This run uses the IHP SG13G2 PDK with a modified .lib file. The gates' delay, capacitance and power values were changed, so the results differ from those of the original IHP SG13G2. The other PDK files (.lef, .gds, wire RC) are unchanged.

## config.mk

```make
export PLATFORM = ihp-sg13g2
export DESIGN_NAME = regfile_wb_arbiter
export DESIGN_NICKNAME = d
export VERILOG_FILES = /design/src/rtl/regfile_wb_arbiter.sv
export SDC_FILE = /design/constraint.sdc
export NUM_CORES = 1
export LEC_CHECK = 0
export BUFFER_PORTS_ARGS = -buffer_cell sg13g2_buf_4
export CORE_AREA = 20 20 119 122
export CTS_CLUSTER_SIZE = 6
export DETAILED_ROUTE_END_ITERATION = 10
export DIE_AREA = 0 0 139 142
export LIB_FILES = /design/modified/sg13g2_stdcell_typ_1p20V_25C.lib
export PLACE_DENSITY_LB_ADDON = 0.25
export SYNTH_ARGS = -nofsm -noshare
export SYNTH_HDL_FRONTEND = slang
export SYNTH_SLANG_ARGS = --single-unit
export TNS_END_PERCENT = 100
```

## constraint.sdc

```tcl
create_clock -name clk -period 3 [get_ports clk]
set_input_delay 0.3 -clock clk [delete_from_list [all_inputs] [get_ports clk]]
set_output_delay 0.3 -clock clk [all_outputs]
set_load 0.05 [all_outputs]
```

## src/rtl/regfile_wb_arbiter.sv

```systemverilog
// Two-requester writeback arbiter for the single register-file write port.
// Optional staged-write forwarding compare is enabled with WB_ARB_FWD_EN.
module regfile_wb_arbiter #(
   parameter int ADDR_WIDTH = 5,
   parameter int DATA_WIDTH = 32,
   parameter int MAX_WAIT   = 4
) (
   input  logic                  clk,
   input  logic                  rst_n,
   input  logic                  a_valid_i,
   input  logic [ADDR_WIDTH-1:0] a_addr_i,
   input  logic [DATA_WIDTH-1:0] a_data_i,
   output logic                  a_ready_o,
   input  logic                  b_valid_i,
   input  logic [ADDR_WIDTH-1:0] b_addr_i,
   input  logic [DATA_WIDTH-1:0] b_data_i,
   output logic                  b_ready_o,
`ifdef WB_ARB_FWD_EN
   input  logic [ADDR_WIDTH-1:0] fwd_addr1_i,
   input  logic [ADDR_WIDTH-1:0] fwd_addr2_i,
   output logic                  fwd_hit1_o,
   output logic                  fwd_hit2_o,
   output logic [DATA_WIDTH-1:0] fwd_data_o,
`endif
   output logic                  we_o,
   output logic [ADDR_WIDTH-1:0] wr_addr_o,
   output logic [DATA_WIDTH-1:0] wr_data_o,
   output logic                  b_starved_o
);

   localparam logic [3:0] WAIT_MAX = 4'(MAX_WAIT);

   logic [3:0] wait_cnt;
   logic       stage_vld;
   logic       force_b;
   logic       grant_a;
   logic       grant_b;

   // Mode is implied by wait_cnt: below WAIT_MAX A has priority, at WAIT_MAX B is forced.
   always_comb begin
      force_b = b_valid_i && (wait_cnt == WAIT_MAX);
      grant_a = a_valid_i && !force_b;
      grant_b = b_valid_i && !grant_a;
   end

   assign a_ready_o   = rst_n && grant_a;
   assign b_ready_o   = rst_n && grant_b;
   assign b_starved_o = (wait_cnt == WAIT_MAX);
   assign we_o        = stage_vld && (wr_addr_o != '0);

   always_ff @(posedge clk or negedge rst_n) begin
      if (!rst_n) begin
         wait_cnt <= 4'd0;
      end else if (grant_b || !b_valid_i) begin
         wait_cnt <= 4'd0;
      end else if (wait_cnt != WAIT_MAX) begin
         wait_cnt <= wait_cnt + 4'd1;
      end
   end

   // Address/data hold when idle so forwarding compares stay quiet but stable.
   always_ff @(posedge clk or negedge rst_n) begin
      if (!rst_n) begin
         stage_vld <= 1'b0;
         wr_addr_o <= '0;
         wr_data_o <= '0;
      end else begin
         stage_vld <= grant_a || grant_b;
         if (grant_a) begin
            wr_addr_o <= a_addr_i;
            wr_data_o <= a_data_i;
         end else if (grant_b) begin
            wr_addr_o <= b_addr_i;
            wr_data_o <= b_data_i;
         end
      end
   end

`ifdef WB_ARB_FWD_EN
   assign fwd_hit1_o = we_o && (fwd_addr1_i == wr_addr_o);
   assign fwd_hit2_o = we_o && (fwd_addr2_i == wr_addr_o);
   assign fwd_data_o = wr_data_o;
`endif

endmodule

```

## ihp-sg13g2_excerpts/config.mk

```make
# Some lines of ihp-sg13g2/config.mk
# The design's config.mk overrides what is set with ?=.
export DONT_USE_CELLS += \
sg13g2_lgcp_1 \
sg13g2_sighold \
sg13g2_slgcp_1 \
sg13g2_dfrbp_2
export IO_PLACER_V ?= Metal2
export IO_PLACER_H ?= Metal3
export MIN_ROUTING_LAYER    ?= Metal2
export MAX_ROUTING_LAYER    ?= Metal5
```

## ihp-sg13g2_excerpts/tech.lef

```lef
# Some lines of ihp-sg13g2/lef/sg13g2_tech.lef
LAYER Metal2
  TYPE ROUTING ;
  DIRECTION VERTICAL ;
  PITCH 0.48 ;
  WIDTH 0.20 ;
END Metal2
LAYER Metal3
  TYPE ROUTING ;
  DIRECTION HORIZONTAL ;
  PITCH 0.42 ;
  WIDTH 0.20 ;
END Metal3
LAYER Metal4
  TYPE ROUTING ;
  DIRECTION VERTICAL ;
  PITCH 0.48 ;
  WIDTH 0.20 ;
END Metal4
LAYER Metal5
  TYPE ROUTING ;
  DIRECTION HORIZONTAL ;
  PITCH 0.42 ;
  WIDTH 0.20 ;
END Metal5
# Some lines of ihp-sg13g2/lef/sg13g2_stdcell.lef
SITE CoreSite
  CLASS CORE ;
  SIZE 0.48 BY 3.78 ;
END CoreSite
```

## ihp-sg13g2_excerpts/setRC.tcl

```tcl
# Some lines of ihp-sg13g2/setRC.tcl
# kohm/um and pF/um, for estimates until the routed wires are extracted.
set_layer_rc -layer Metal2 -resistance 2.53519E-03 -capacitance 1.69121E-04
set_layer_rc -layer Metal3 -resistance 1.54329E-03 -capacitance 1.82832E-04
set_layer_rc -layer Metal4 -resistance 6.31424E-04 -capacitance 1.66454E-04
set_layer_rc -layer Metal5 -resistance 6.84051E-04 -capacitance 8.57431E-05
set_wire_rc -signal -resistance 2.07259E-03 -capacitance 1.73072E-04
set_wire_rc -clock -resistance 2.48603E-03 -capacitance 1.44812E-04
```

## ihp-sg13g2_excerpts/modified/cells.lib

```liberty
/* modified .lib: these are not the original PDK's values */
/* Excerpt of the modified library that the flow read. Cells: for some kinds of gate, the type with
   the most instances after synthesis (run 1). It also covers part of the worst setup path after
   layout (run 1). Some of that path's arcs have their delay table, with only the index points near
   the path's slews and loads. Where several tables fit an arc's edges, the slowest sets its delay;
   tables that set no delay on this path are left out. Further tables are examples, with their first
   few index points only. Other cells, attributes and tables are omitted. */
/* /design/modified/sg13g2_stdcell_typ_1p20V_25C.lib (modified) */
library (sg13g2_stdcell_typ_1p20V_25C) {
  delay_model : table_lookup;
  capacitive_load_unit (1,pf);
  leakage_power_unit : "1pW";
  time_unit : "1ns";
  voltage_unit : "1V";
  nom_voltage : 1.2;
  power_lut_template (POWER_7x7ds1) {
    variable_1 : input_transition_time;
    variable_2 : total_output_net_capacitance;
  }
  lu_table_template (TIMING_DELAY_7x7ds1) {
    variable_1 : input_net_transition;
    variable_2 : total_output_net_capacitance;
  }
  power_lut_template (passive_POWER_7x1ds1) {
    variable_1 : input_transition_time;
  }
  cell (sg13g2_a21o_2) {
    area : 14.5152;
    pin (X) {
      direction : "output";
      function : "((A1*A2)+B1)";
      timing () {
        related_pin : "A2";
        timing_sense : positive_unate;
        timing_type : combinational;
        when : "!B1";
        cell_rise (TIMING_DELAY_7x7ds1) {
          index_1 ("0.174, 0.3294");
          index_2 ("0.001, 0.0468");
          values ( \
            "0.1617, 0.247388", \
            "0.20353, 0.292725" \
          );
        }
      }
    }
    pin (A1) {
      direction : "input";
      capacitance : 0.00313063;
      rise_capacitance : 0.00309381;
      fall_capacitance : 0.00316746;
    }
    pin (A2) {
      direction : "input";
      capacitance : 0.00312377;
      rise_capacitance : 0.00315301;
      fall_capacitance : 0.00309453;
    }
    pin (B1) {
      direction : "input";
      capacitance : 0.00296841;
      rise_capacitance : 0.00301889;
      fall_capacitance : 0.00291793;
    }
  }
  cell (sg13g2_a221oi_1) {
    area : 14.5152;
    cell_leakage_power : 181.534;
    pin (Y) {
      direction : "output";
      function : "!((A1*A2)+(B1*B2)+C1)";
    }
    pin (A1) {
      direction : "input";
      capacitance : 0.00320387;
      rise_capacitance : 0.00317655;
      fall_capacitance : 0.0032312;
    }
    pin (A2) {
      direction : "input";
      capacitance : 0.00324267;
      rise_capacitance : 0.00329482;
      fall_capacitance : 0.00319053;
    }
    pin (B1) {
      direction : "input";
      capacitance : 0.00315849;
      rise_capacitance : 0.00314951;
      fall_capacitance : 0.00316748;
    }
    pin (B2) {
      direction : "input";
      capacitance : 0.00326224;
      rise_capacitance : 0.00333207;
      fall_capacitance : 0.00319242;
    }
    pin (C1) {
      direction : "input";
      capacitance : 0.00308437;
      rise_capacitance : 0.00316804;
      fall_capacitance : 0.0030007;
    }
  }
  cell (sg13g2_and3_1) {
    area : 12.7008;
    cell_leakage_power : 126.129;
    pin (X) {
      direction : "output";
      function : "(A*B*C)";
      timing () {
        related_pin : "C";
        timing_sense : positive_unate;
        timing_type : combinational;
        cell_rise (TIMING_DELAY_7x7ds1) {
          index_1 ("0.174, 0.3294");
          index_2 ("0.001, 0.0234");
          values ( \
            "0.163474, 0.246365", \
            "0.197394, 0.283483" \
          );
        }
      }
    }
    pin (A) {
      direction : "input";
      capacitance : 0.00273858;
      rise_capacitance : 0.00273089;
      fall_capacitance : 0.00274626;
    }
    pin (B) {
      direction : "input";
      capacitance : 0.00271556;
      rise_capacitance : 0.00276105;
      fall_capacitance : 0.00267007;
    }
    pin (C) {
      direction : "input";
      capacitance : 0.00272428;
      rise_capacitance : 0.00278274;
      fall_capacitance : 0.00266582;
    }
  }
  cell (sg13g2_buf_1) {
    area : 7.2576;
    pin (X) {
      direction : "output";
      function : "A";
      timing () {
        related_pin : "A";
        timing_sense : positive_unate;
        timing_type : combinational;
        cell_rise (TIMING_DELAY_7x7ds1) {
          index_1 ("0.0186, 0.0966");
          index_2 ("0.001, 0.0234, 0.039");
          values ( \
            "0.0815095, 0.189117, 0.260581", \
            "0.136078, 0.244734, 0.316315" \
          );
        }
      }
    }
    pin (A) {
      direction : "input";
      capacitance : 0.00298767;
      rise_capacitance : 0.0030264;
      fall_capacitance : 0.00294895;
    }
  }
  cell (sg13g2_buf_2) {
    area : 9.072;
    cell_leakage_power : 119.82;
    pin (X) {
      direction : "output";
      function : "A";
    }
    pin (A) {
      direction : "input";
      capacitance : 0.00345742;
      rise_capacitance : 0.00351516;
      fall_capacitance : 0.00339969;
    }
  }
  cell (sg13g2_buf_4) {
    area : 14.5152;
    pin (X) {
      direction : "output";
      function : "A";
      timing () {
        related_pin : "A";
        timing_sense : positive_unate;
        timing_type : combinational;
        cell_rise (TIMING_DELAY_7x7ds1) {
          index_1 ("0.0186, 0.0966, 0.174");
          index_2 ("0.001, 0.0936");
          values ( \
            "0.116215, 0.240214", \
            "0.184602, 0.310541", \
            "0.232993, 0.362988" \
          );
        }
      }
    }
    pin (A) {
      direction : "input";
      capacitance : 0.00488684;
      rise_capacitance : 0.00509414;
      fall_capacitance : 0.00467955;
    }
  }
  cell (sg13g2_dfrbpq_1) {
    area : 48.9888;
    cell_leakage_power : 306.31;
    pin (Q) {
      direction : "output";
      function : "IQ";
      timing () {
        related_pin : "CLK";
        timing_sense : non_unate;
        timing_type : rising_edge;
        cell_fall (TIMING_DELAY_7x7ds1) {
          index_1 ("0.0186, 0.0966");
          index_2 ("0.0234, 0.039");
          values ( \
            "0.292765, 0.341223", \
            "0.345594, 0.394244" \
          );
        }
      }
    }
    pin (CLK) {
      direction : "input";
      capacitance : 0.00332362;
      rise_capacitance : 0.00356322;
      fall_capacitance : 0.00304408;
      internal_power () {
        rise_power (passive_POWER_7x1ds1) {
          index_1 ("0.0186, 0.0966");
          values ( \
            "0.00662808, 0.0063963" \
          );
        }
      }
    }
    pin (D) {
      direction : "input";
      capacitance : 0.00170354;
      rise_capacitance : 0.00169144;
      fall_capacitance : 0.00171566;
    }
    pin (RESET_B) {
      direction : "input";
      capacitance : 0.00610399;
      rise_capacitance : 0.00611591;
      fall_capacitance : 0.00609406;
    }
    ff (IQ,IQN) {
      clear : "RESET_B'";
      clocked_on : "CLK";
      next_state : "D";
    }
  }
  cell (sg13g2_inv_4) {
    area : 10.8864;
    cell_leakage_power : 171.285;
    pin (Y) {
      direction : "output";
      function : "!(A)";
      timing () {
        related_pin : "A";
        timing_sense : negative_unate;
        timing_type : combinational;
        cell_rise (TIMING_DELAY_7x7ds1) {
          index_1 ("0.0186, 0.0966, 0.174");
          index_2 ("0.001, 0.0936, 0.156");
          values ( \
            "0.0228927, 0.115641, 0.175108", \
            "0.0425604, 0.173749, 0.235517", \
            "0.0520201, 0.219666, 0.288858" \
          );
        }
      }
    }
    pin (A) {
      direction : "input";
      capacitance : 0.0131287;
      rise_capacitance : 0.0133641;
      fall_capacitance : 0.0128932;
    }
  }
  cell (sg13g2_mux2_1) {
    area : 18.144;
    cell_leakage_power : 248.802;
    pin (X) {
      direction : "output";
      function : "(!S*A0)+(S*A1)";
      timing () {
        related_pin : "A0";
        timing_sense : positive_unate;
        timing_type : combinational;
        cell_rise (TIMING_DELAY_7x7ds1) {
          index_1 ("0.0186, 0.0966");
          index_2 ("0.001, 0.0234");
          values ( \
            "0.0894269, 0.169364", \
            "0.129626, 0.209939" \
          );
        }
      }
      internal_power () {
        related_pin : "S";
        rise_power (POWER_7x7ds1) {
          index_1 ("0.0186, 0.0966");
          index_2 ("0.001, 0.0234");
          values ( \
            "0.00916754, 0.00955194", \
            "0.00907528, 0.0094402" \
          );
        }
      }
    }
    pin (A0) {
      direction : "input";
      capacitance : 0.00389277;
      rise_capacitance : 0.00395221;
      fall_capacitance : 0.00383331;
    }
    pin (A1) {
      direction : "input";
      capacitance : 0.00403845;
      rise_capacitance : 0.00409766;
      fall_capacitance : 0.00397925;
    }
    pin (S) {
      direction : "input";
      capacitance : 0.00707043;
      rise_capacitance : 0.00713523;
      fall_capacitance : 0.00700564;
    }
  }
  cell (sg13g2_nand2b_1) {
    area : 9.072;
    cell_leakage_power : 118.329;
    pin (Y) {
      direction : "output";
      function : "!(!A_N*B)";
      timing () {
        related_pin : "A_N";
        timing_sense : positive_unate;
        timing_type : combinational;
        cell_rise (TIMING_DELAY_7x7ds1) {
          index_1 ("0.0186, 0.0966, 0.174");
          index_2 ("0.001, 0.0234");
          values ( \
            "0.0640706, 0.144602", \
            "0.105093, 0.186327", \
            "0.130964, 0.212941" \
          );
        }
      }
    }
    pin (A_N) {
      direction : "input";
      capacitance : 0.00286999;
      rise_capacitance : 0.00290829;
      fall_capacitance : 0.00283169;
    }
    pin (B) {
      direction : "input";
      capacitance : 0.00387247;
      rise_capacitance : 0.00402395;
      fall_capacitance : 0.00372101;
    }
  }
  cell (sg13g2_nor2_1) {
    area : 7.2576;
    cell_leakage_power : 51.4126;
    pin (Y) {
      direction : "output";
      function : "!(A+B)";
      internal_power () {
        related_pin : "B";
        rise_power (POWER_7x7ds1) {
          index_1 ("0.0186, 0.0966");
          index_2 ("0.001, 0.0234, 0.039");
          values ( \
            "0.00141704, 0.00168208, 0.00168367", \
            "0.00136412, 0.0015214, 0.00154393" \
          );
        }
      }
    }
    pin (A) {
      direction : "input";
      capacitance : 0.00419614;
      rise_capacitance : 0.00415681;
      fall_capacitance : 0.00423547;
    }
    pin (B) {
      direction : "input";
      capacitance : 0.0040283;
      rise_capacitance : 0.00413002;
      fall_capacitance : 0.00392657;
    }
  }
  cell (sg13g2_nor3_2) {
    area : 16.3296;
    pin (Y) {
      direction : "output";
      function : "!(A+B+C)";
      timing () {
        related_pin : "A";
        timing_sense : negative_unate;
        timing_type : combinational;
        cell_rise (TIMING_DELAY_7x7ds1) {
          index_1 ("0.0966, 0.174, 0.3294");
          index_2 ("0.001, 0.0468, 0.078");
          values ( \
            "0.115766, 0.368283, 0.536414", \
            "0.133926, 0.394802, 0.562982", \
            "0.15681, 0.44262, 0.613539" \
          );
        }
      }
    }
    pin (A) {
      direction : "input";
      capacitance : 0.00794837;
      rise_capacitance : 0.0078576;
      fall_capacitance : 0.00803915;
    }
    pin (B) {
      direction : "input";
      capacitance : 0.00793748;
      rise_capacitance : 0.00793521;
      fall_capacitance : 0.00793975;
    }
    pin (C) {
      direction : "input";
      capacitance : 0.00768915;
      rise_capacitance : 0.00792555;
      fall_capacitance : 0.00745275;
    }
  }
  cell (sg13g2_or2_1) {
    area : 9.072;
    cell_leakage_power : 93.0649;
    pin (X) {
      direction : "output";
      function : "(A+B)";
      timing () {
        related_pin : "A";
        timing_sense : positive_unate;
        timing_type : combinational;
        cell_rise (TIMING_DELAY_7x7ds1) {
          index_1 ("0.0186, 0.0966, 0.174");
          index_2 ("0.001, 0.0234, 0.039");
          values ( \
            "0.0845501, 0.183511, 0.248661", \
            "0.140296, 0.240042, 0.305271", \
            "0.176245, 0.277296, 0.342464" \
          );
        }
      }
    }
    pin (A) {
      direction : "input";
      capacitance : 0.00244406;
      rise_capacitance : 0.00243471;
      fall_capacitance : 0.00245341;
    }
    pin (B) {
      direction : "input";
      capacitance : 0.00227415;
      rise_capacitance : 0.00232547;
      fall_capacitance : 0.00222282;
    }
  }
  cell (sg13g2_xnor2_1) {
    area : 14.5152;
    cell_leakage_power : 142.18;
    pin (Y) {
      direction : "output";
      function : "!(A^B)";
      timing () {
        related_pin : "A";
        timing_sense : non_unate;
        timing_type : combinational;
        cell_rise (TIMING_DELAY_7x7ds1) {
          index_1 ("0.0186, 0.0966");
          index_2 ("0.001, 0.0234, 0.039");
          values ( \
            "0.070171, 0.240475, 0.356488", \
            "0.1057, 0.281972, 0.398454" \
          );
        }
      }
    }
    pin (A) {
      direction : "input";
      capacitance : 0.00713967;
      rise_capacitance : 0.00718182;
      fall_capacitance : 0.00709752;
    }
    pin (B) {
      direction : "input";
      capacitance : 0.00646215;
      rise_capacitance : 0.0064892;
      fall_capacitance : 0.0064351;
    }
  }
}
```

The following results are with the modified .lib, not the original.
---- Word-level counts from Yosys, hierarchy flattened ----
Index checks and enable logic that the tools add are counted.
cells by class
  $add $sub $neg .......................... 1
  eq/ne operators ......................... 2
  muxes and demuxes ....................... 6
  reduce and logical (&&, ||, !) cells .... 14
operator list
  cell                   count
  $mux W32               2
  $mux W5                2
  $mux W4                2
  $logic_and A1 B1 Y1    6
  $reduce_bool A5 Y1     1
  $add A4 B1 Y4 const B  1
  $eq A4 B3 Y1 const B   1
  $ne A4 B3 Y1 const B   1
  $reduce_bool A2 Y1     2
  $logic_not A1 Y1       3
  $logic_or A1 B1 Y1     2
storage, ports and cells
  flip-flop bits (word level) ............. 42
  bits of input ports ..................... 78
  output and inout bits ................... 41
  word-level logic and storage cells ...... 27

---- Depth between registers and ports, before layout ----
Gate-level depths: netlist (run 1).
  depth in word-level cells ............... 8
  gate-level depth with buffers ........... 6

---- Worst setup path after synthesis (run 1) ----
OpenSTA, ideal clock, no wires.
  kind .................................... flip-flop to output port
  start point ............................. register wait_cnt[0]
  end point ............................... output port a_ready_o
  arrival time ............................ 1.494 ns
  slack ................................... 1.206 ns
  stages on the path, launching flop included .. 6
  buffers on the path ..................... 1
  cells stage by stage .................... dfrbpq_1 > nor3_2 > nand2_2 > buf_8 > inv_1 > a21oi_1
on the way
  cells in the longest elaborated chain, start to end .. 5
RTL lines
  element                 line  source
  start, declared         33    logic [3:0] wait_cnt;
  start signal, assigned  57    wait_cnt <= wait_cnt + 4'd1;
  $eq A4 B3 Y1            n/a
  net b_starved_o         28    output logic b_starved_o
  $logic_and A1 B1 Y1     41    force_b = b_valid_i && (wait_cnt == WAIT_MAX);
  $logic_not A1 Y1        42    grant_a = a_valid_i && !force_b;
  $logic_and A1 B1 Y1     42
  $logic_and A1 B1 Y1     46    assign a_ready_o = rst_n && grant_a;
  end, declared           13    output logic a_ready_o,
The timed path passes the listed nets, and every way through them passes these cells.

---- Worst setup path in the final report (run 1) ----
  start point ............................. register wait_cnt[0]
  end point ............................... output port b_ready_o
on the way
  cells in the longest elaborated chain, start to end .. 7
RTL lines
  element              line  source
  $eq A4 B3 Y1         41
  $logic_and A1 B1 Y1  41
  $logic_not A1 Y1     42
  $logic_and A1 B1 Y1  42
  $logic_not A1 Y1     43    grant_b = b_valid_i && !grant_a;
  $logic_and A1 B1 Y1  43
  $logic_and A1 B1 Y1  47    assign b_ready_o = rst_n && grant_b;
  end, declared        17    output logic b_ready_o,
Every way passes these cells.

---- Cells and area after synthesis (run 1), for the excerpt's cell types ----
instances and area
  cell              count  area of all instances (sq um)
  nor2_1            76     551.6
  dfrbpq_1          42     2,057.5
  mux2_1            37     671.3
  a221oi_1          37     537.1
  buf_2             12     108.9
  buf_1             3      21.8
  nand2b_1          2      18.1
  nor3_2            1      16.3
  a21o_2            1      14.5
  buf_4             1      14.5
  xnor2_1           1      14.5
  and3_1            1      12.7
  inv_4             1      10.9
  or2_1             1      9.1
  other types (11)  59     682.2
  all cells         275    4,741.0

---- Worst setup path after layout (run 1), arc by arc ----
Loads are pin plus wire capacitance. Wire resistance can move a delay away from a plain table lookup.
start of the path
  kind .................................... flip-flop to output port
  clock arrival at the launching flip-flop .. 0.4371 ns
arc by arc
  cell      pins      edges         input wire delay (ns)  input slew (ns)  load capacitance (pF)  cell delay (ns)  arrival at the output (ns)
  dfrbpq_1  CLK to Q  rise to fall  0.0000                 0.0833           0.0330                 0.3662           0.8034
  nor3_2    A to Y    fall to rise  0.0002                 0.1489           0.0220                 0.2465           1.0500
  a21o_2    A2 to X   rise to rise  0.0002                 0.2100           0.0185                 0.2044           1.2547
  buf_1     A to X    rise to rise  0.0001                 0.0606           0.0320                 0.2581           1.5129
  and3_1    C to X    rise to rise  0.0004                 0.2231           0.0095                 0.2060           1.7194
  buf_4     A to X    rise to rise  0.0001                 0.0620           0.0534                 0.2246           1.9441
end of the path
  arrival time ............................ 1.9449 ns
  required time ........................... 2.7000 ns
  slack ................................... 0.7551 ns

The following results are with the modified .lib, not the original.
==> qor_table.md, run 1 <==
| Quantity | Reported | Unit |
|---|---|---|
| Fraction of final layout cells with drive strength greater than 1 | 32.9 | % |
| RSZ-0062 raised after global routing | no | - |
| Skew-Pair Late Insertion Delay | 0.44 | ns |
| Cell type with the largest total area after synthesis | sg13g2_dfrbpq_1 | - |
| Number of buffers inserted for hold repair after clock tree synthesis | 0 | - |
| Deepest clock path buffer count | 2 | - |
| Top-area cell type share of the netlist area | 43.4 | % |
| Sequential share of the synthesized area | 43.4 | % |
| Outcome | complete, no violations | - |
| Antenna diodes | 0 | - |
| Post-synth net total | 353 | - |
| Max Fanout on Critical Path | 6 | - |
| Floorplan Core Area | 9670 | um2 |
| Boundary pin count | 119 | - |
| Clock tree root buffer cell | sg13g2_buf_4 | - |
| Final Setup Violations | 0 | - |
| Die Outline Area | 19700 | um2 |
| Syn. warnings | 1 | - |
| Mapped Avg Cell Area | 17.2 | um2 |
| Final weighted congestion in routability-driven placement | 0.565 | - |
| Total Routed Length | 12300 | um |
| Pint | 0.000698 | W |
| Starting density of the core | 49.0 | % |
| Internal reg-to-reg setup slack | 0.97 | ns |
| Switching component of the power | 0.000374 | W |
| Count of antenna-violating nets left after detailed routing | 0 | - |
| Number of global-route vias before repair | 2687 | - |
| Category of the worst setup path capture point | output pin | - |
| Max-Slew Margin vs Limit | 78.6 | % |
| Die Y-Extent | 142 | um |
| Max-fanout violation count | 0 | - |
| Final worst path period need | 2.24 | ns |
| Post-CTS resize count | 0 | - |
| Most common cell after layout, fill and taps aside | sg13g2_buf_4 | - |
| Kind of start point of the critical path | flop | - |
| Number of iterations in the first detailed-routing pass | 4 | - |
| Cell types occupying the most area after synthesis | sg13g2_dfrbpq_1 43%, sg13g2_mux2_1 14%, sg13g2_nor2_1 12% | - |
| Cell area after technology mapping | 4740 | um2 |
| Required time at the endpoint of the critical path | 2.70 | ns |
| Number of rows in the core area | 26 | - |
| Number of register bits inferred by synthesis | 42 | - |
| Routed wire length per instance | 28.9 | um |
| # DRC | 0 | - |
| Sequential cell area | 2060 | um2 |
| Width of the die | 139 | um |
| Pins over their slew limit | 0 | - |
| Total number of vias | 2461 | - |
| Layout Skew | 0.0120 | ns |
| Peak VDD IR | 0.00157 | V |
| Setup CP Type | flop to output pin | - |
| Share of power burned in registers | 47.1 | % |
| Fmax | 0.445 | GHz |
| Inserted Clock Buffers | 9 | - |
| Leakage power of the design | 197 | nW |
| Arrival time at the worst endpoint | 1.94 | ns |
| Half-perimeter wire length after detailed placement | 10200 | um |
| Number of hold-slack violations in the final timing report | 0 | - |
| Slew at the pin closest to its max-slew limit | 0.536 | ns |
| Count of unique library cells instantiated by Yosys | 25 | - |
| Maximum number of pins on one net before global-route repair | 9 | - |
| Global router's overall resource usage | 8.79 | % |
| Number of non-filler instances in the completed layout | 426 | - |
| Post-CTS setup repair buffer count | 0 | - |
| Count of fill cells added during filler insertion | 480 | - |
| Power per cell area | 163 | nW/um2 |
| Clock-pin slew on the worst setup and hold paths | 0.09 | ns |
| Power after layout | 0.00107 | W |
| Sw Share | 34.8 | % |
| Vias/cell | 5.78 | - |
| Clock tree from TritonCTS | done | - |
| Synth Flop Type | sg13g2_dfrbpq_1 | - |
| Final setup TNS | 0 | ns |
| Mapped Cells | 275 | - |
| Area growth, synth to finish | 38.8 | % |
| Inserted tap cell count | 0 | - |
| Logic gate share of total power | 29.5 | % |
| Final worst slack | 0.755 | ns |
| Initial antenna violation count | 0 | - |
| Kind of path behind the tightest hold check | input port to flop | - |
| Area taken by multi-input logic gates | 2290 | um2 |
| Most frequent cells in the layout | 127 x sg13g2_buf_4, 76 x sg13g2_nor2_1, 42 x sg13g2_dfrbpq_1 | - |
| Fin crit share | 74.8 | % |
| Placed Cells | 411 | - |
| Place WS | 0.935 | ns |
| Net count of the finished layout | 500 | - |
| # clock sinks | 42 | - |
| Clock network fraction of total power | 23.3 | % |
| Count of input and output buffers | 118 | - |
| H-tree levels | 3 | - |
| Count of maximum capacitance violations | 0 | - |
| Number of design-rule violations left by the first detailed-router iteration | 173 | - |
| Remaining global-route overflow | 0 | - |
| Wire length of the first global-routing pass | 19000 | um |
[state kept, by name (all words and copies together) (netlist names)]
register and cells:
wait_cnt 4, wr_addr_o 5, wr_data_o 32, stage_vld 1
[synthesized netlist by cell type, drive strengths merged (2+ instances only)]
cell type / number
a21oi: 2
a221oi: 37
buf: 26
dfrbpq: 42
inv: 2
mux2: 37
nand2: 3
nand2b: 2
nor2: 76
nor2b: 37
nor3: 3
[logic make-up after synthesis]
kind of cell / Yosys count / share of synthesized area [%]
AO/OA/AOI/OAI: 40 / 12.0
XOR/XNOR: 2 / 0.612
buffers and inverters: 28 / 8.38
flip-flops: 42 / 43.4
multiplexers: 37 / 14.2
AND/OR/NAND/NOR: 126 / 21.4
[through the flow]
stage          hold slack [ns]  utilization (%)  area (um2)
6_report                 0.123             68.1        6580
2_1_floorplan            0.429                -        4740
5_1_grt                 0.0827             68.1        6580
4_1_cts                  0.103             68.1        6580
3_3_place_gp             0.450             66.2        6400
3_5_place_dp             0.470             66.2        6400
[power groups by stage]
| stage | combinational [W] | clock, W | sequential (W) |
|---|---|---|---|
| 3_3_place_gp | 0.000311 | 0 | 0.000514 |
| 5_1_grt | 0.000339 | 0.000278 | 0.000508 |
| 4_1_cts | 0.000319 | 0.000256 | 0.000506 |
| 2_1_floorplan | 0.000110 | 0 | 0.000589 |
| 3_5_place_dp | 0.000318 | 0 | 0.000514 |
| 6_report | 0.000317 | 0.000250 | 0.000505 |
[path summary, 6_finish.rpt]
path | cells past startpoint | end | from
max in group asynchronous | 3 | wr_data_o[25] | rst_n
min in group asynchronous | 1 | wr_data_o[8] | rst_n
hold reg to reg | 2 | wait_cnt[2] | wait_cnt[2]
setup / recovery | 5 | b_ready_o | wait_cnt[0]
setup reg to reg | 5 | wr_data_o[4] | wait_cnt[0]
hold / removal | 3 | wr_data_o[5] | b_data_i[5]
[worst max-delay path, cell delays in order (launching register included)]
cell	delay, ns
sg13g2_dfrbpq_1	0.37
sg13g2_nor3_2	0.25
sg13g2_a21o_2	0.20
sg13g2_buf_1	0.26
sg13g2_and3_1	0.21
sg13g2_buf_4	0.22
[per-layer routing]
metal	wire length [um]	global-route usage, %	vias up
Metal1	-	-	1304
Metal2	6510	22.6	1120
Metal3	5570	13.7	37
Metal4	221	0	0
Metal5	0	0	-
[layout make-up]
cell class / count / area share (%)
Multi-Input combinational cell: 205 / 34.7
Timing Repair Buffer: 162 / 31.0
Inverter: 2 / 0.248
Sequential cell: 42 / 31.3
Clock buffer: 15 / 2.81
Note: power is estimated with default switching activity, not from simulation.
==> inputs of run 2 (changes only) <==
- clock period: 3 -> 2.2 ns (I/O delays scaled with it)
The following results are with the modified .lib, not the original.
==> qor_table.md, run 2 (synthesized netlist as in run 1, its figures left out) <==
| Quantity | Reported | Unit | vs previous |
|---|---|---|---|
| Inserted Clock Buffers | 9 | - | unchanged |
| Area growth, synth to finish | 40.0 | % | was 38.8% |
| Most common cell after layout, fill and taps aside | sg13g2_buf_4 | - | unchanged |
| Category of the worst setup path capture point | output pin | - | unchanged |
| Fin crit share | 91.1 | % |  |
| Internal reg-to-reg setup slack | 0.45 | ns | was 0.97 ns |
| Length of routed wiring on Metal2 | 6290 | um | was 6510 um |
| List of cells traversed by the critical path | nor3_2 > nand2_2 > inv_1 > a21oi_1 > buf_4 | - | was nor3_2 > a21o_2 > buf_1 > and3_1 > buf_4 |
| Post-CTS setup repair buffer count | 0 | - | unchanged |
| Half-perimeter wire length after detailed placement | 10600 | um | was 10200 um |
| Kind of start point of the critical path | flop | - | unchanged |
| Deepest clock path buffer count | 2 | - | unchanged |
| Wire length of the first global-routing pass | 19400 | um | was 19000 um |
| Final weighted congestion in routability-driven placement | 0.560 | - | was 0.565 |
| Post-CTS resize count | 0 | - | unchanged |
| Outcome | complete, no violations | - | unchanged |
| Max-fanout violation count | 0 | - | unchanged |
| Initial antenna violation count | 0 | - | unchanged |
| Remaining global-route overflow | 0 | - | unchanged |
| H-tree levels | 3 | - | unchanged |
| Number of rows in the core area | 26 | - | unchanged |
| Final Setup Violations | 0 | - | unchanged |
| Number of design-rule violations left by the first detailed-router iteration | 145 | - | was 173 |
| Inserted tap cell count | 0 | - | unchanged |
| Width of the die | 139 | um | unchanged |
| Uppermost layer routed | Metal5 | - | was Metal4 |
| Count of maximum capacitance violations | 0 | - | unchanged |
| Number of iterations in the first detailed-routing pass | 4 | - | unchanged |
| Pint | 0.000953 | W | was 0.000698 W |
| Antenna diodes | 0 | - | unchanged |
| Largest registers | wr_data_o: 32 flops, wr_addr_o: 5 flops, wait_cnt: 4 flops | - | unchanged |
| Power per cell area | 221 | nW/um2 | was 163 nW/um2 |
| Final setup TNS | 0 | ns | unchanged |
| Required time at the endpoint of the critical path | 1.98 | ns | was 2.70 ns |
| Net count of the finished layout | 506 | - | was 500 |
| Slew at the pin closest to its max-slew limit | 0.520 | ns | was 0.536 ns |
| Floorplan Core Area | 9670 | um2 | unchanged |
| Total Routed Length | 12500 | um | was 12300 um |
| Kind of path behind the tightest hold check | input port to flop | - | unchanged |
| Setup CP Type | flop to output pin | - | unchanged |
| Fraction of final layout cells with drive strength greater than 1 | 32.9 | % | about the same |
| Number of global-route vias before repair | 2790 | - | was 2687 |
| Metal3 WL | 5790 | um | was 5570 um |
| Final core area utilization | 68.6 | % | was 68.1% |
| RSZ-0062 raised after global routing | no | - | unchanged |
| Switching component of the power | 0.000512 | W | was 0.000374 W |
| Clock tree root buffer cell | sg13g2_buf_4 | - | unchanged |
| Critical path startpoint | wait_cnt[0] | - | unchanged |
| Gate family responsible for the most delay along the worst path | simple AND/OR/NAND/NOR gates | - | was buffers and inverters |
| Arrival time at the worst endpoint | 1.78 | ns | was 1.94 ns |
| Worst R2R Start | wait_cnt[0] | - | unchanged |
| Fmax | 0.499 | GHz |  |
| Highest cell delay on the worst timing path | 0.36 | ns | was 0.37 ns |
| Maximum number of pins on one net before global-route repair | 9 | - | unchanged |
| Sw Share | 34.9 | % | was 34.8% |
| Logic depth of the worst register-to-register path | 5 | - | unchanged |
| Buffers and inverters on the worst path | 2 | - | unchanged |
| Largest reg by FF count | wr_data_o | - | unchanged |
| Number of hold-slack violations in the final timing report | 0 | - | unchanged |
| Cell depth of the worst setup path | 5 | - | unchanged |
| Max-Slew Margin vs Limit | 79.3 | % | was 78.6% |
| # DRC | 0 | - | unchanged |
| Layout Skew | 0.00446 | ns | was 0.0120 ns |
| Most frequent cells in the layout | 128 x sg13g2_buf_4, 76 x sg13g2_nor2_1, 45 x sg13g2_buf_1 | - | was 127 x sg13g2_buf_4, 76 x sg13g2_nor2_1, 42 x sg13g2_dfrbpq_1 |
| Routed wire length per instance | 28.8 | um | was 28.9 um |
| WL Metal4 | 366 | um | was 221 um |
| Leakage power of the design | 191 | nW | was 197 nW |
| Power after layout | 0.00146 | W | was 0.00107 W |
| Clock-pin slew on the worst setup and hold paths | 0.08 | ns | was 0.09 ns |
| Die Y-Extent | 142 | um | unchanged |
| Total number of vias | 2565 | - | was 2461 |
| Max Fanout on Critical Path | 7 | - | was 6 |
| Global router's overall resource usage | 8.85 | % | was 8.79% |
| Pins over their slew limit | 0 | - | unchanged |
| Count of antenna-violating nets left after detailed routing | 0 | - | unchanged |
| Share of power burned in registers | 47.0 | % | was 47.1% |
| Peak VDD IR | 0.00452 | V | was 0.00157 V |
| Worst hold slack after final layout | 0.0628 | ns | was 0.123 ns |
| Logic gate share of total power | 29.7 | % | was 29.5% |
| Worst reg2reg endpoint | wr_addr_o[2] | - | was wr_data_o[4] |
| Number of buffers inserted for hold repair after clock tree synthesis | 0 | - | unchanged |
| Count of input and output buffers | 118 | - | unchanged |
| Starting density of the core | 49.0 | % | unchanged |
| Vias/cell | 5.94 | - | was 5.78 |
| # clock sinks | 42 | - | unchanged |
| Final worst path period need | 2.00 | ns |  |
| Clock tree from TritonCTS | done | - | unchanged |
| Worst setup path end | a_ready_o | - | was b_ready_o |
| Library cell contributing the largest single delay on the critical path | sg13g2_dfrbpq_1 | - | unchanged |
| Max FFs per register | 32 | - | unchanged |
| Skew-Pair Late Insertion Delay | 0.43 | ns | was 0.44 ns |
| Clock network fraction of total power | 23.3 | % | about the same |
| Boundary pin count | 119 | - | unchanged |
| Die Outline Area | 19700 | um2 | unchanged |
==> run 2: cell types whose count changed in the layout (fill, tap and decap cells not counted) <==
| cell | before | now |
|---|---|---|
| sg13g2_buf_2 | 9 | 10 |
| sg13g2_buf_1 | 41 | 45 |
| sg13g2_buf_4 | 127 | 128 |
==> run 2: worst min-delay path by stage <==
stage / from / end / slack [ns] / depth (start not counted)
floorplan: rst_n / stage_vld / 0.36 / 0
global placement: wait_cnt[2] / wait_cnt[2] / 0.45 / 2
detailed placement: wait_cnt[2] / wait_cnt[2] / 0.46 / 2
CTS: b_data_i[26] / wr_data_o[26] / 0.04 / 3
global route: b_data_i[19] / wr_data_o[19] / 0.03 / 3
finish: b_data_i[5] / wr_data_o[5] / 0.06 / 3
==> run 2: cell type report <==
type,count,area [um2]
Inverter,2,16.3
Clock buffer,15,185
Fill cell,492,3040
Sequential cell,42,2060
Timing Repair Buffer,168,2090
Multi-Input combinational cell,205,2290
==> run 2: metrics by stage <==
step           worst slack (ns)  instances  instance area [um2]
2_1_floorplan             0.486        275                 4740
3_3_place_gp              0.543        417                 6450
3_5_place_dp              0.464        417                 6450
4_1_cts                   0.172        432                 6640
5_1_grt                  0.0527        432                 6640
6_report                  0.195        432                 6640
==> run 2: power by group through the flow <==
stage	Sequential, W	Clock [W]	Combinational (W)
after floorplan	0.000804	0	0.000150
after global placement	0.000701	0	0.000427
after detailed placement	0.000702	0	0.000437
after CTS	0.000690	0.000349	0.000438
after global routing	0.000695	0.000369	0.000466
final	0.000689	0.000341	0.000435
==> run 2: worst reg2reg max path: stages (launching register included) <==
cell	delay, ns
sg13g2_dfrbpq_1	0.36
sg13g2_nor3_2	0.23
sg13g2_nand2_2	0.21
sg13g2_buf_1	0.26
sg13g2_buf_1	0.27
sg13g2_a221oi_1	0.21
==> run 2: routing by layer <==
metal | global-route usage [%] | vias up
Metal1 | - | 1315
Metal5 | 0 | -
Metal2 | 22.1 | 1187
Metal4 | 0.170 | 2
Metal3 | 14.2 | 61
==> inputs of run 3 (changes only) <==
- CELL_PAD_IN_SITES_DETAIL_PLACEMENT: unset -> 1
- CELL_PAD_IN_SITES_GLOBAL_PLACEMENT: unset -> 1
- CORE_AREA: 20 20 119 122 -> 20 20 132 135
- DIE_AREA: 0 0 139 142 -> 0 0 152 155
The following results are with the modified .lib, not the original.
==> qor_table.md, run 3 (synthesized netlist as in run 1, its figures left out) <==
| Quantity | Reported | Unit | vs previous |
|---|---|---|---|
| Outcome | complete, no violations | - | unchanged |
| Number of iterations in the first detailed-routing pass | 4 | - | unchanged |
| Pins over their slew limit | 0 | - | unchanged |
| Layout Skew | 0.0109 | ns | was 0.00446 ns |
| Floorplan Core Area | 12300 | um2 | was 9670 um2 |
| Fraction of final layout cells with drive strength greater than 1 | 32.7 | % | was 32.9% |
| Most frequent cells in the layout | 127 x sg13g2_buf_4, 76 x sg13g2_nor2_1, 45 x sg13g2_buf_1 | - | was 128 x sg13g2_buf_4, 76 x sg13g2_nor2_1, 45 x sg13g2_buf_1 |
| Boundary pin count | 119 | - | unchanged |
| Logic gate share of total power | 29.8 | % | was 29.7% |
| Kind of path behind the tightest hold check | input port to flop | - | unchanged |
| Kind of start point of the critical path | flop | - | unchanged |
| Power per cell area | 223 | nW/um2 | was 221 nW/um2 |
| Inserted tap cell count | 0 | - | unchanged |
| Final worst path period need | 1.96 | ns | was 2.00 ns |
| Vias/cell | 5.93 | - | was 5.94 |
| Maximum number of pins on one net before global-route repair | 9 | - | unchanged |
| RSZ-0062 raised after global routing | no | - | unchanged |
| Max-fanout violation count | 0 | - | unchanged |
| Leakage power of the design | 300 | nW | was 191 nW |
| Final setup TNS | 0 | ns | unchanged |
| Count of antenna-violating nets left after detailed routing | 0 | - | unchanged |
| Count of maximum capacitance violations | 0 | - | unchanged |
| Number of hold-slack violations in the final timing report | 0 | - | unchanged |
| Placement-stage cell area | 6410 | um2 | was 6450 um2 |
| Number of design-rule violations left by the first detailed-router iteration | 152 | - | was 145 |
| Clock tree root buffer cell | sg13g2_buf_4 | - | unchanged |
| Required time at the endpoint of the critical path | 1.98 | ns | about the same |
| Slew at the pin closest to its max-slew limit | 0.579 | ns | was 0.520 ns |
| Half-perimeter wire length after detailed placement | 11200 | um | was 10600 um |
| Switching component of the power | 0.000524 | W | was 0.000512 W |
| Deepest clock path buffer count | 2 | - | unchanged |
| # clock sinks | 42 | - | unchanged |
| Routed wire length per instance | 31.9 | um | was 28.8 um |
| Category of the worst setup path capture point | output pin | - | unchanged |
| Fin crit share | 88.9 | % | was 91.1% |
| Number of rows in the core area | 29 | - | was 26 |
| Starting density of the core | 38.7 | % | was 49.0% |
| Initial antenna violation count | 0 | - | unchanged |
| Pint | 0.000952 | W | was 0.000953 W |
| Largest reg by FF count | wr_data_o | - | unchanged |
| Wire length of the first global-routing pass | 21200 | um | was 19400 um |
| Die Y-Extent | 155 | um | was 142 um |
| # DRC | 0 | - | unchanged |
| Max FFs per register | 32 | - | unchanged |
| Net count of the finished layout | 505 | - | was 506 |
| Fmax | 0.511 | GHz | was 0.499 GHz |
| Max Fanout on Critical Path | 5 | - | was 7 |
| Clock-pin slew on the worst setup and hold paths | 0.09 | ns | was 0.08 ns |
| Inserted Clock Buffers | 9 | - | unchanged |
| Largest registers | wr_data_o: 32 flops, wr_addr_o: 5 flops, wait_cnt: 4 flops | - | unchanged |
| Number of global-route vias before repair | 2847 | - | was 2790 |
| Remaining global-route overflow | 0 | - | unchanged |
| Logic depth of the worst register-to-register path | 6 | - | was 5 |
| Max-Slew Margin vs Limit | 76.9 | % | was 79.3% |
| Peak VDD IR | 0.00203 | V | was 0.00452 V |
| Die Outline Area | 23600 | um2 | was 19700 um2 |
| Width of the die | 152 | um | was 139 um |
| Clock network fraction of total power | 23.6 | % | was 23.3% |
| Sw Share | 35.5 | % | was 34.9% |
| Layout Cell Area excl Fill | 6620 | um2 | was 6640 um2 |
| Total Routed Length | 13700 | um | was 12500 um |
| Count of input and output buffers | 118 | - | unchanged |
| Instance count along the most critical hold path | 3 | - | unchanged |
| Clock tree from TritonCTS | done | - | unchanged |
| H-tree levels | 3 | - | unchanged |
| Skew-Pair Late Insertion Delay | 0.45 | ns | was 0.43 ns |
| Final weighted congestion in routability-driven placement | 0.580 | - | was 0.560 |
| Arrival time at the worst endpoint | 1.74 | ns | was 1.78 ns |
| Area growth, synth to finish | 39.6 | % | was 40.0% |
| Global router's overall resource usage | 8.09 | % | was 8.85% |
| Final Setup Violations | 0 | - | unchanged |
| Setup CP Type | flop to output pin | - | unchanged |
| Count of fill cells added during filler insertion | 823 | - | was 492 |
| Worst hold slack after final layout | 0.0442 | ns | was 0.0628 ns |
| Share of power burned in registers | 46.6 | % | was 47.0% |
| Most common cell after layout, fill and taps aside | sg13g2_buf_4 | - | unchanged |
| Total number of vias | 2555 | - | was 2565 |
| Antenna diodes | 0 | - | unchanged |
| Number of buffers inserted for hold repair after clock tree synthesis | 0 | - | unchanged |
-- run 3: cell count changes in the layout (fill, tap and decap cells not counted) --
cell          change
sg13g2_buf_4      -1
-- run 3: power by group through the flow --
stage	combinational, W	sequential [W]	clock, W
finish	0.000440	0.000688	0.000349
global route	0.000471	0.000694	0.000391
CTS	0.000444	0.000689	0.000357
detailed placement	0.000442	0.000700	0
global placement	0.000431	0.000700	0
floorplan	0.000150	0.000804	0
-- run 3: layout make-up --
cell class	count	area, um2	share of cell area [%]
Clock buffer	15	185	2.80
Timing Repair Buffer	167	2080	31.4
Multi-Input combinational cell	205	2290	34.5
Inverter	2	16.3	0.247
Sequential cell	42	2060	31.1
-- run 3: final timing paths --
path	from	to	slack (ns)
worst max-delay path	wait_cnt[0]	a_ready_o	0.24
worst min-delay path	b_data_i[20]	wr_data_o[20]	0.04
worst max register to register	wait_cnt[0]	wr_data_o[21]	0.28
worst min register to register	wait_cnt[0]	wait_cnt[0]	0.54
max in group asynchronous	rst_n	wr_data_o[26]	1.24
min in group asynchronous	rst_n	wr_data_o[15]	0.13
-- run 3: layer usage --
metal	up-vias	track usage, %	routed length (um)
Metal5	-	0	0
Metal4	0	0	185
Metal3	37	12.6	6210
Metal2	1205	20.8	7330
Metal1	1313	-	-
-- run 3: worst max-delay path: stages, from the launching register on --
cell and delay, ns:
sg13g2_dfrbpq_1 0.37, sg13g2_nor3_2 0.24, sg13g2_nand2_2 0.16, sg13g2_inv_1 0.18, sg13g2_a21oi_1 0.12, sg13g2_buf_4 0.23
-- run 3: what timing repair did --
action | 4_1_cts | 5_1_grt
endpoints found under the setup margin | 0 | 2
gates resized for setup | 0 | 0
setup buffers | 0 | 4
-- run 3: through the flow --
stage          worst slack, ns  std cells  utilization [%]  power (W)
2_1_floorplan            0.486        275                -   0.000954
3_3_place_gp             0.397        412             52.3    0.00113
3_5_place_dp             0.315        412             52.3    0.00114
4_1_cts                 0.0682        427             53.8    0.00149
5_1_grt                 0.0771        431             54.0    0.00156
6_report                 0.245        431             54.0    0.00148
